--- config.mk ---
export PLATFORM = asap7
export DESIGN_NAME = interrupt_ack_sequencer
export DESIGN_NICKNAME = d
export VERILOG_FILES = /design/src/rtl/pic_pkg.sv /design/src/rtl/inta_edge_detect.sv /design/src/rtl/interrupt_ack_sequencer.sv
export SDC_FILE = /design/constraint.sdc
export NUM_CORES = 1
export LEC_CHECK = 0
export BUFFER_PORTS_ARGS = -buffer_cell BUFx2_ASAP7_75t_R
export CORE_MARGIN = 1.5
export CORE_UTILIZATION = 58
export CORNER = TC
export DETAILED_ROUTE_END_ITERATION = 12
export PLACE_DENSITY = 0.94
export SLEW_MARGIN = 15
export SYNTH_ARGS = -nofsm -noshare
export SYNTH_HDL_FRONTEND = slang
export SYNTH_SLANG_ARGS = --single-unit
--- constraint.sdc ---
# times in ps, capacitances in fF
create_clock -name clk -period 415 [get_ports clk]
set_input_delay 0 -clock clk [delete_from_list [all_inputs] [get_ports clk]]
set_output_delay 0 -clock clk [all_outputs]
set_load 0.5 [all_outputs]
--- src/rtl/pic_pkg.sv ---
// Shared types, constants and helpers for the 8259A interrupt acknowledge path.
package pic_pkg;

    // Acknowledge sequence states. W* waits for the next INTA falling edge,
    // P* means an INTA pulse is currently low.
    typedef enum logic [2:0] {
        ST_IDLE,
        ST_REQ,
        ST_P1,
        ST_W2,
        ST_P2,
        ST_W3,
        ST_P3
    } state_t;

    // 8080/85 CALL instruction opcode returned on the first INTA pulse.
    localparam logic [7:0] CALL_OPCODE    = 8'hCD;

    // Level reported when the request vanished before the first INTA.
    localparam logic [2:0] SPURIOUS_LEVEL = 3'd7;

    // Binary index of a one-hot vector (0 when the vector is empty).
    function automatic logic [2:0] onehot_to_index(input logic [7:0] onehot);
        logic [2:0] idx;
        idx = 3'd0;
        for (int i = 0; i < 8; i++) begin
            if (onehot[i]) idx = 3'(i);
        end
        return idx;
    endfunction

    // Isolate the lowest set bit (highest priority in fixed-priority order).
    function automatic logic [7:0] lowest_set_onehot(input logic [7:0] vec);
        return vec & 8'(~vec + 8'd1);
    endfunction

endpackage

--- src/rtl/inta_edge_detect.sv ---
// Synchronizes the asynchronous inta_n pin and produces one-cycle
// fall/rise strobes from the last synchronizer stage.
module inta_edge_detect #(
    parameter int INTA_SYNC = 2
) (
    input  logic clk,
    input  logic rst_n,
    input  logic inta_n,
    output logic fall,
    output logic rise
);

    logic [INTA_SYNC-1:0] sync;
    logic                 prev;

    // Synchronizer chain plus one delayed copy of the last stage; all flops
    // reset to 1 so reset release never looks like an acknowledge edge.
    // NOTE: sequential state uses non-blocking assignments so every flop
    // samples the pre-edge value of its neighbour, forming a true shift chain.
    always_ff @(posedge clk or negedge rst_n) begin
        if (!rst_n) begin
            sync <= '1;
            prev <= 1'b1;
        end else begin
            sync <= {sync[INTA_SYNC-2:0], inta_n};
            prev <= sync[INTA_SYNC-1];
        end
    end

    assign fall = prev & ~sync[INTA_SYNC-1];
    assign rise = ~prev & sync[INTA_SYNC-1];

endmodule

--- src/rtl/interrupt_ack_sequencer.sv ---
// CPU side of the 8259A request path: raises INT, runs the 8086 or
// 8080/85 INTA pulse sequence, drives vector/CALL bytes and owns the ISR.
module interrupt_ack_sequencer
    import pic_pkg::*;
#(
    parameter int INTA_SYNC = 2
) (
    input  logic       clk,
    input  logic       rst_n,
    input  logic [7:0] interrupt,
    input  logic       mode_8086,
    input  logic       aeoi,
    input  logic [4:0] vector_base,
    input  logic [2:0] call_addr_lo,
    input  logic [7:0] call_addr_hi,
    input  logic       eoi_valid,
    input  logic       eoi_specific,
    input  logic [2:0] eoi_level,
    input  logic       inta_n,
    output logic       int_out,
    output logic [7:0] in_service_register,
    output logic [7:0] data_out,
    output logic       data_oe,
    output logic       ack_busy
);

    logic       fall;
    logic       rise;

    state_t     state_q, state_d;
    logic       int_q, int_d;
    logic       oe_q, oe_d;
    logic       spur_q, spur_d;
    logic [7:0] dout_q, dout_d;
    logic [7:0] isr_q, isr_d;
    logic [2:0] level_q, level_d;

    logic [7:0] set_mask;
    logic [7:0] aeoi_mask;
    logic [7:0] eoi_mask;
    logic       final_rise;

    inta_edge_detect #(
        .INTA_SYNC (INTA_SYNC)
    ) u_edge (
        .clk    (clk),
        .rst_n  (rst_n),
        .inta_n (inta_n),
        .fall   (fall),
        .rise   (rise)
    );

    // Next-state, output-byte and ISR update logic for the INTA sequence.
    // NOTE: every signal written here gets a default first, so no path can
    // leave it unassigned and no latch is inferred.
    always_comb begin
        state_d    = state_q;
        int_d      = int_q;
        oe_d       = oe_q;
        spur_d     = spur_q;
        dout_d     = dout_q;
        level_d    = level_q;
        set_mask   = 8'h00;
        aeoi_mask  = 8'h00;
        eoi_mask   = 8'h00;
        final_rise = 1'b0;

        case (state_q)
            ST_IDLE: begin
                if (interrupt != 8'h00) begin
                    state_d = ST_REQ;
                    int_d   = 1'b1;
                end
            end
            ST_REQ: begin
                if (fall) begin
                    state_d = ST_P1;
                    int_d   = 1'b0;
                    if (interrupt == 8'h00) begin
                        level_d = SPURIOUS_LEVEL;
                        spur_d  = 1'b1;
                    end else begin
                        level_d  = onehot_to_index(interrupt);
                        spur_d   = 1'b0;
                        set_mask = 8'b1 << onehot_to_index(interrupt);
                    end
                    if (mode_8086) begin
                        oe_d = 1'b0;
                    end else begin
                        dout_d = CALL_OPCODE;
                        oe_d   = 1'b1;
                    end
                end
            end
            ST_P1: begin
                if (rise) begin
                    state_d = ST_W2;
                    oe_d    = 1'b0;
                end
            end
            ST_W2: begin
                if (fall) begin
                    state_d = ST_P2;
                    dout_d  = mode_8086 ? {vector_base, level_q}
                                        : {call_addr_lo, level_q, 2'b00};
                    oe_d    = 1'b1;
                end
            end
            ST_P2: begin
                if (rise) begin
                    oe_d = 1'b0;
                    if (mode_8086) begin
                        state_d    = ST_IDLE;
                        final_rise = 1'b1;
                    end else begin
                        state_d = ST_W3;
                    end
                end
            end
            ST_W3: begin
                if (fall) begin
                    state_d = ST_P3;
                    dout_d  = call_addr_hi;
                    oe_d    = 1'b1;
                end
            end
            ST_P3: begin
                if (rise) begin
                    state_d    = ST_IDLE;
                    oe_d       = 1'b0;
                    final_rise = 1'b1;
                end
            end
            default: state_d = ST_IDLE;
        endcase

        if (final_rise && aeoi && !spur_q) begin
            aeoi_mask = 8'b1 << level_q;
        end

        if (eoi_valid) begin
            eoi_mask = eoi_specific ? (8'b1 << eoi_level) : lowest_set_onehot(isr_q);
        end

        // Clears are applied before the set, so a set on the same bit wins.
        isr_d = (isr_q & ~(eoi_mask | aeoi_mask)) | set_mask;
    end

    // State and registered outputs; reset aborts any sequence in flight.
    always_ff @(posedge clk or negedge rst_n) begin
        if (!rst_n) begin
            state_q <= ST_IDLE;
            int_q   <= 1'b0;
            oe_q    <= 1'b0;
            spur_q  <= 1'b0;
            dout_q  <= 8'h00;
            isr_q   <= 8'h00;
            level_q <= 3'd0;
        end else begin
            state_q <= state_d;
            int_q   <= int_d;
            oe_q    <= oe_d;
            spur_q  <= spur_d;
            dout_q  <= dout_d;
            isr_q   <= isr_d;
            level_q <= level_d;
        end
    end

    assign int_out             = int_q;
    assign data_oe             = oe_q;
    assign data_out            = dout_q;
    assign in_service_register = isr_q;
    assign ack_busy            = (state_q != ST_IDLE);

endmodule
# --- Yosys cells after proc, flatten, opt, wreduce, memory -nomap -nowiden ---
# Cells that the tools add are included.
word_totals:
  ff_bits: 28
  in_bits: 34
  output_inout_bits: 19
  word_cells: 101
classes:
  n_addsub: 1
  n_eq_ne: 16
  shifts: 3
  muxes: 45
  n_bitwise: 10
  n_reduce_logical: 17
op_table:
  columns: ["operator", "count"]
  rows:
  - ["$mux W8", 11]
  - ["$mux W3", 18]
  - ["$pmux W8 S3", 1]
  - ["$shl A1 B3 Y8 const A", 3]
  - ["$pmux W3 S7", 1]
  - ["$and A8 B8 Y8", 2]
  - ["$ne A2 B2 Y1 const B", 8]
  - ["$not A8 Y8", 2]
  - ["$or A8 B8 Y8", 2]
  - ["$mux W1", 11]
  - ["$eq A3 B3 Y1 const B", 3]
  - ["$reduce_bool A3 Y1", 3]
  - ["$add A8 B1 Y8 const B", 1]
  - ["$logic_not A8 Y1", 1]
  - ["$reduce_bool A8 Y1", 1]
  - ["$reduce_and A7 Y1", 1]
  - ["$eq A3 B2 Y1 const B", 2]
  - ["$reduce_and A5 Y1", 1]
  - ["$ne A2 B1 Y1 const B", 2]
  - ["$pmux W1 S2", 2]
  - ["$reduce_and A4 Y1", 1]
  - ["$eq A3 B1 Y1 const B", 1]
  - ["$logic_not A3 Y1", 1]
  - ["$pmux W1 S3", 1]
  - ["other kinds (9)", 12]

# --- Longest topological paths before layout ---
# Gate-level depths: netlist of the first run.
depth:
  ltp_word: 15
  mapped_depth: 8

# --- Modules after synthesis ---
# Synthesis of the first run repeated with hierarchy kept, for this count alone.
unflattened:
  hier_cells: 213
  hier_area_um2: 27.279
by_module_without_submodules:
  columns: ["mod", "n_inst", "cells_per_inst", "area_per_inst_um2"]
  rows:
  - ["interrupt_ack_sequencer", 1, 205, 25.734]
  - ["inta_edge_detect", 1, 8, 1.545]

# --- Least setup slack after synthesis of the first run ---
# OpenSTA, ideal clock, no wires.
synth_path:
  path_kind: "flip-flop to flip-flop"
  start: "register state_q[0]"
  end: "register isr_q[0] (netlist: in_service_register[0])"
  setup_time_ps: 18.8
  arrival_time_ps: 232.1
  slack_ps: 164.2
  path_stages_with_launch: 7
  synth_period_minus_slack_ps: 250.8
  path_cell_list: "DFFASRHQNx1 BUFx4f INVx2 AND4x2 AND3x1 AND3x1 AO21x2"
synth_between:
  elab_chain_cells: 9
synth_lines:
  columns: ["item", "line_no", "rtl"]
  rows:
  - ["start, declared", "interrupt_ack_sequencer.sv:30", "state_t state_q, state_d;"]
  - ["start signal, assigned", "interrupt_ack_sequencer.sv:160", "state_q <= state_d;"]
  - ["$eq A3 B3 Y1", "interrupt_ack_sequencer.sv:68", "case (state_q)"]
  - ["$pmux W1 S2", "interrupt_ack_sequencer.sv:68", null]
  - ["$logic_and A1 B1 Y1 (2 in series)", "interrupt_ack_sequencer.sv:137", "if (final_rise && aeoi && !spur_q) begin"]
  - ["$mux W8", "interrupt_ack_sequencer.sv:137", null]
  - ["$or A8 B8 Y8", "interrupt_ack_sequencer.sv:146", "isr_d = (isr_q & ~(eoi_mask | aeoi_mask)) | set_mask;"]
  - ["$not A8 Y8", "interrupt_ack_sequencer.sv:146", null]
  - ["$and A8 B8 Y8", "interrupt_ack_sequencer.sv:146", null]
  - ["$or A8 B8 Y8 *", "interrupt_ack_sequencer.sv:146", null]
  - ["named net isr_d[0]", "interrupt_ack_sequencer.sv:35", "logic [7:0] isr_q, isr_d;"]
  - ["end signal, assigned", "interrupt_ack_sequencer.sv:165", "isr_q <= isr_d;"]
  - ["end, declared", "interrupt_ack_sequencer.sv:35", null]
# Mark *: on every way through the listed nets, which the timed path passes. The rest lies on a longest branch.
# A chain may end at the register's enable or synchronous reset.

# --- Final worst setup path of the first run ---
# Ends and elaborated chain as after synthesis.

==> results of run 1 <==
cell families (layout without fill, tap and decap cells):
group           count (synthesis)  after routing  synth area share (%)
compound gates                 62             62                  25.6
xor+xnor                        1              1                 0.593
buf+inv                        45            143                  9.86
flops                          28             28                  39.2
other cells                     1             28                 0.162
simple gates                   71             71                  24.6
per-layer routing:
layer	wire length (microns)	track usage [%]	vias up
M2	206	17.2	1305
M4	78	1.65	55
M1	-	-	949
M3	373	18.6	252
M5	52	4.15	0
M6	0	0	0
M7	0	0	-
tightest hold or removal path: stages:
cell	delay (ps)
BUFx2	27
AO32x1	29
OA21x2	23
per-stage QoR:
stage / utilization [%] / total power [mW] / setup WS, ps / instance area, sq um
after detailed placement: 73.6 / 0.300 / 119 / 32.5
after CTS: 82.3 / 0.350 / 103 / 36.3
after global placement: 73.6 / 0.297 / 127 / 32.5
after floorplan: - / 0.271 / 164 / 28.2
final: 82.6 / 0.353 / 94.0 / 36.4
after global routing: 82.6 / 0.364 / 88.1 / 36.4
placed cells by master, fill, tap and decap left out, types with 3 or more instances in the layout:
| cell | instances |
|---|---|
| BUFx2 | 104 |
| INVx1 | 35 |
| DFFASRHQNx1 | 28 |
| TIEHIx1 | 28 |
| AO21x1 | 20 |
| NAND2x1 | 15 |
| AND3x1 | 13 |
| OA21x2 | 10 |
| AND2x2 | 9 |
| NOR2x1 | 9 |
| OR3x1 | 8 |
| AOI21x1 | 8 |
| AO32x1 | 7 |
| AO221x1 | 6 |
| AND4x1 | 5 |
| OR4x1 | 5 |
| INVx2 | 3 |
| OAI22x1 | 3 |
power groups by stage:
stage	clock network (mW)	registers [mW]	logic (mW)
global placement	0	0.140	0.157
finish	0.0391	0.139	0.175
CTS	0.0396	0.138	0.172
floorplan	0	0.125	0.145
global route	0.0414	0.141	0.182
detailed placement	0	0.141	0.159
final cells by class:
| class | count | area [sq um] |
|---|---|---|
| multi-input cells | 134 | 13.7 |
| repair buffers | 101 | 7.36 |
| well taps | 48 | 1.40 |
| fillers | 205 | 7.65 |
| inverters | 38 | 1.71 |
| flip-flops and latches | 28 | 10.6 |
| tie cells | 28 | 1.22 |
| clock buffers | 4 | 0.394 |
sequential cells by signal, summed over array words and instances (netlist names):
signal,flops
data_out,8
in_service_register,8
level_q,3
state_q,3
u_edge.sync,2
data_oe,1
int_out,1
spur_q,1
u_edge.prev,1
worst max-delay path by stage:
| stage | from | endpoint | slack (ps) | cells past startpoint |
|---|---|---|---|---|
| after detailed placement | state_q[2]$_DFFE_PN0P_ | data_out[2]$_DFFE_PN0P_ | 119 | 5 |
| after global routing | state_q[0]$_DFFE_PN0P_ | in_service_register[0]$_DFF_PN0_ | 88 | 6 |
| after global placement | state_q[2]$_DFFE_PN0P_ | data_out[5]$_DFFE_PN0P_ | 127 | 5 |
| after CTS | state_q[0]$_DFFE_PN0P_ | in_service_register[0]$_DFF_PN0_ | 103 | 6 |
| final | state_q[0]$_DFFE_PN0P_ | in_service_register[0]$_DFF_PN0_ | 94 | 6 |
| after floorplan | state_q[0]$_DFFE_PN0P_ | in_service_register[0]$_DFF_PN0_ | 164 | 6 |
timing repair:
item	4_1_cts	5_1_grt
hold endpoints to repair	48	2
resized for setup	0	0
setup buffers	0	0
hold buffers	47	2
==> run summary, run 1 <==
The routability congestion estimate from global placement was 0.551. At the worst endpoint, the required time is 453 ps. The worst hold path passes through 3 cells.

Along the worst path, the maximum fanout reaches 11. Broken down by cell family, the worst path's largest delay share belongs to simple AND/OR/NAND/NOR gates. The first global-routing pass estimated 1090 microns of wire. Timing would allow up to 3110 MHz.

Internal power comes to 0.215 mW. The commonest cells after synthesis are INVx1 (35), DFFASRHQNx1 (28), AO21x1 (20). The synthesized design spends more area on one cell type than any other, namely DFFASRHQNx1.

Compared with the post-synthesis result, the final layout area differs by 34.6%. For this run, the register share of the synthesized area comes to 39.2%. The post-synthesis cell type count is 33. For the pin with the worst max-slew slack, the measured transition is 143 ps.

The number of buffers and inverters on the critical path is 2. The number of instances in the synthesized netlist came out at 208. The share of total power in combinational logic is 49.5%. The run gives 0 as the setup violation total in the final timing report. For this run, the number of standard cells in the final layout without fillers is 381. The endpoint arrival time on the critical path was 359 ps. Most frequent cell after synthesis: INVx1. The logs give 0 for the post-detailed-route DRC marker count and 0 for the number of diodes. The run gives 2,330 as the via count of the first global-routing pass. The row count is 24. After clock tree synthesis, the clock-pin slew on the worst setup and hold paths is 46 ps.

Summed over all layers, the global routing overflow is 0. The tree built by TritonCTS fans out to 28 sinks. The detail route stage leaves a number of antenna-violating nets equal to 0. The x dimension of the die works out to 9.83 microns. The clock skew was 6.07 ps. The number of buffers added on ports is 52, and the number of cells after detailed placement is 328.

The logs give 94 ps for the register-to-register setup slack and 0 for the max-cap check violation count. The first-pass iteration count of the detailed router came out at 4. Of all flip-flops after synthesis, the portion carrying an async set or reset was 100%.

The wire-length estimate of the detail-placed layout is 452 microns. The first routing iteration left 77 violations. The worst setup path is launched from a register.

During I/O placement, the number of pins put on the boundary was 53. For this run, the slowest stage of the critical path takes 104 ps. The number of buffers on the longest clock path came out at 2. The remaining max-slew budget at the tightest pin was 55.3%. For the placeable core region, the log shows 44.1 sq um. The mean post-synth cell area came out at 0.130 sq um. Clock tree synthesis selected as its root buffer the cell BUFx2. The ratio of final minimum period to clock period was 77.4%; the number of failing hold endpoints at the final stage was 0.

The flow ran to the end, and the final reports show no timing, DRC or antenna violations. The signal on the critical path passes through INVx2 -> AND4x2 -> AND3x1 -> AND3x1 -> AO21x2 -> BUFx2. The end of the worst register-to-register path was in_service_register[0]$_DFF_PN0_. The worst path needs 321 ps of the cycle, external delays included. TritonCTS built the clock tree. Buffers inserted during clock tree synthesis total 3. The category of the most critical setup path is register to register. Yosys attributes the largest share of cell area to DFFASRHQNx1 (39%), AO21x1 (6.5%), INVx1 (5.7%), NAND2x1 (4.8%), AND3x1 (4.2%). Slowest cell on the critical path: DFFASRHQNx1.

For this design the total switching power over the nets is 0.138 mW. In the routed layout, each cell is associated on average with a via count of 6.72. Clock latency on the worst-skew pair, taken at its later pin, is 53 ps. STA classifies the critical path endpoint as a register. The area of the mapped netlist was 27.1 sq um. For this run, the post-layout net count is 368. The tools report the clock share of power as 11.1%.

For this run, the leading register cell type out of synthesis is DFFASRHQNx1. Part of the total power dissipated in sequential elements: 39.4%. The analysis attributes to cell leakage a power of 26.1 nW.

The global routing usage summed across all routing layers is 8.58%. In the final layout, the share of cells above drive strength 1 is 40.8%. For this configuration, the core starts out at a cell density of 61.4%. The number of max-slew violations in the final report is 0, and the worst vdd rail ir drop is 2.55 mV. Deepest level of the CTS H-tree: 1. Setup repair after global routing left no endpoint under its margin. The tools report the die outline area as 96.6 sq um. The worst reg-to-reg path cell count works out to 6. The class of the most critical hold timing path is primary input to register. The share of Yosys cell area claimed by the top area cell type came out at 39.2%. The tools report the source of the worst register-to-register timing path as state_q[0]$_DFFE_PN0P_.

In this run the vertical extent of the chip is 9.83 microns. The number of warnings printed during yosys synthesis was 1. The end point of the most critical hold path was data_out[1]$_DFFE_PN0P_. The count of vias placed by the detailed router is 2,561, and the fraction of power spent switching nets is 39.0%. The power density over the cells was 9690 mW/mm^2; the worst hold slack after final layout was 3.46 ps. The startpoint of the lowest-slack hold path was mode_8086. The run gives 29 as the largest net degree at the start of global routing. Dominant cell type by count on the critical path: AND3x1.

The number of storage elements in the synthesis netlist was 28. For this block, the routed nets add up to 711 microns of wire. In the final timing run, aggregate negative setup slack is 0 ps. After detailed routing, the average wire length per cell comes to 1.87 microns.
Power figures use the tool's default switching activity.
==> inputs of run 2 (changes only) <==
--- a/config.mk
+++ b/config.mk
@@ -7,10 +7,10 @@
 export LEC_CHECK = 0
 export BUFFER_PORTS_ARGS = -buffer_cell BUFx2_ASAP7_75t_R
 export CORE_MARGIN = 1.5
-export CORE_UTILIZATION = 58
+export CORE_UTILIZATION = 54
 export CORNER = TC
 export DETAILED_ROUTE_END_ITERATION = 12
-export PLACE_DENSITY = 0.94
+export PLACE_DENSITY = 0.89
 export SLEW_MARGIN = 15
 export SYNTH_ARGS = -nofsm -noshare
 export SYNTH_HDL_FRONTEND = slang
==> constraint.sdc (replaced) <==
# times in ps, capacitances in fF
create_clock -name clk -period 300 [get_ports clk]
set_input_delay 0 -clock clk [delete_from_list [all_inputs] [get_ports clk]]
set_output_delay 0 -clock clk [all_outputs]
set_load 0.5 [all_outputs]
==> run 2 against run 1 <==
Effect of this change: critical endpoint unchanged; non-clock buffer count shrank 1; cell count grew 0.26%; worst hold slack lost 3.1 ps; maximum frequency grew 12%; clock power grew 37%; largest power group unchanged; first-iteration DRC count shrank 26%; die area grew 5.1%; flip-flop and latch count is the same; clock skew shrank 0.73 ps; power grew 39%.
==> run summary, run 2 (synthesis results as in run 1) <==
The total design power is 0.491 mW. Timing would allow up to 3500 MHz. Count of vias placed by the detailed router: 2,389. Leaving out fill and tap cells, the most frequent cell in the layout is BUFx2.

The ratio of final minimum period to clock period came out at 95.1%. At the worst endpoint, the arrival time is 323 ps. After the last flow step, the layout net total stands at 367.

Dominant cell type by count on the critical path: AND3x1. The tools report the root cell of the clock tree as BUFx2. The share of final-layout standard cells stronger than drive strength 1 works out to 40.7%.

In this run the tool buffered the top-level ports with 52 buffer cells. The largest driver fanout on the critical path is 7, and the routability congestion estimate from global placement is 0.535. The tools report the cell leakage power as 26.3 nW.

Setup repair after global routing left no endpoint under its margin. The tools report the number of sinks driven by the clock tree as 28. The run finished with clean final reports. The buffer and inverter count on the worst path came out at 2. The slew at the pin closest to its max-slew limit was 123 ps; the post-detailed-route DRC marker count was 0. The logs give 57.1% for the starting utilization of the core area and 0 for the number of failing hold endpoints at the final stage. The number of fill cells was 242; the global routing usage summed across all routing layers was 7.48%. In the final timing run, aggregate negative setup slack is 0 ps. STA puts the critical path data required time at 338 ps.

For the worst-skew pair, the clock arrives at the later sink with an insertion delay of 52 ps. TritonCTS built the clock tree. The critical path goes through INVx1 -> AND4x2 -> AND3x1 -> AND3x1 -> AO21x2 -> BUFx2. The critical path's top delay family is simple AND/OR/NAND/NOR gates.

In the layout the commonest cells are BUFx2 (98), INVx1 (35), DFFASRHQNx1 (28), TIEHIx1 (28), AO21x1 (20). Via density per instance: 6.25. In the final routing, the length of wire on M2 measures 209 microns. The worst setup path is launched from a register. Detailed placement ended at an HPWL of 442 microns. The first global-routing pass estimated 994 microns of wire. The tools report the worst slack at placement as 43.6 ps.

Entering global routing, the biggest net connects 29 pins. The via count of the first global-routing pass came out at 2,281. For the final database, setup skew stands at 5.34 ps. The category of the most critical setup path is register to register. Row count: 25. Setup violations remaining at the end of the flow were counted as 0. The remaining max-slew budget at the tightest pin came out at 61.6%.

0 antenna diodes ended up in the layout. The critical path capture point type is a register. The number of nets with antenna violations after detailed routing is 0. The die outline area came out at 102 sq um.

The number of buffers on the longest clock path was 2; the first-pass iteration count of the detailed router was 3. The post-route worst setup slack is 14.6 ps. The largest stage delay on the critical path is 88 ps, and the total clock buffers created by CTS is 3. The tools report the I/O pin count as 53. Subtracting the final worst setup slack from the clock period gives 285 ps.

The run gives 1 as the deepest level of the CTS H-tree. Number of max-slew violations in the final report: 0. For this block, the initial DRC count from the detailed router was 57. After detailed routing, the average wire length per cell comes to 1.62 microns.

The worst hold path belongs to the class primary input to register. The logs give 47.4 sq um for the placeable core region and 0 for the max-cap check violation count. Slowest cell on the critical path: DFFASRHQNx1.

Relative to the synthesized area, the layout overhead comes to 34.9%. For this run the aggregate overflow at the end of global routing stands at 0. M4 wire length: 55 microns. The x dimension of the die came out at 10.1 microns. The vertical die dimension is 10.1 microns, and the total M3 wirelength after detailed routing is 298 microns. Wires add up to 618 microns. Clock-pin slew was measured on the worst setup and hold paths at 47 ps. Dividing total power by cell area gives a power density of 13,500 mW/mm^2. The worst vdd rail ir drop was 4.04 mV.
==> run 2: changes by cell type in the layout (fill, tap and decap cells not counted), sizes merged <==
cell,previous run,this run
BUF,105,104
==> run 2: worst reg2reg max path: stages, from the launching register on <==
cell	delay, ps
DFFASRHQNx1	88
INVx1	27
AND4x2	50
AND3x1	42
AND3x1	30
AO21x2	17
BUFx2	17
==> run 2: layout make-up <==
class	count	area, sq um	share of cell area, %
multi-input combinational	134	13.7	37.6
sequential	28	10.6	29.1
timing repair buffer	100	7.36	20.2
inverter	38	1.71	4.67
tap	50	1.46	4.00
tie	28	1.22	3.36
clock buffer	4	0.394	1.08
==> run 2: routing by layer <==
layer / up-vias / global-route usage (%) / share of wire, %
M5: 0 / 4.00 / 8.7
M4: 47 / 1.73 / 8.9
M6: 0 / 0 / 0
M3: 169 / 15.1 / 48
M7: - / 0 / 0
M1: 947 / - / -
M2: 1226 / 15.6 / 34
==> run 2: final timing paths <==
path	start	end	slack (ps)	cells after the start
worst max-delay path	u_edge.prev$_DFF_PN1_	in_service_register[0]$_DFF_PN0_	15	6
min in group asynchronous	rst_n	spur_q$_DFFE_PN0P_	6	4
worst max register to register	u_edge.prev$_DFF_PN1_	in_service_register[0]$_DFF_PN0_	15	6
max in group asynchronous	rst_n	u_edge.sync[0]$_DFF_PN1_	234	4
worst min register to register	u_edge.sync[0]$_DFF_PN1_	u_edge.sync[1]$_DFF_PN1_	47	1
worst min-delay path	interrupt[0]	level_q[2]$_DFFE_PN0P_	0.3	4
==> run 2: repair_timing <==
| item | 4_1_cts | 5_1_grt |
|---|---|---|
| setup buffers | 0 | 0 |
| hold buffers | 42 | 1 |
| resized for setup | 0 | 0 |
| setup endpoints to repair | 0 | 0 |
| endpoints found under the hold margin | 47 | 1 |
==> run 2: power by group <==
group          switching [mW]  internal [mW]  leakage (nW)  total [mW]
clock                  0.0322         0.0216         0.443      0.0537
combinational           0.118          0.136          21.0       0.254
sequential             0.0360          0.148          4.87       0.183
==> run 2: through the flow <==
step / util [%] / std cells / hold slack, ps / area (sq um)
finish: 77.0 / 382 / 0.342 / 36.5
global route: 77.0 / 382 / 0.111 / 36.5
CTS: 76.9 / 381 / 0.0576 / 36.4
detailed placement: 69.6 / 335 / 5.50 / 33.0
global placement: 69.6 / 335 / 5.43 / 33.0
floorplan: - / 235 / -26.7 / 28.2
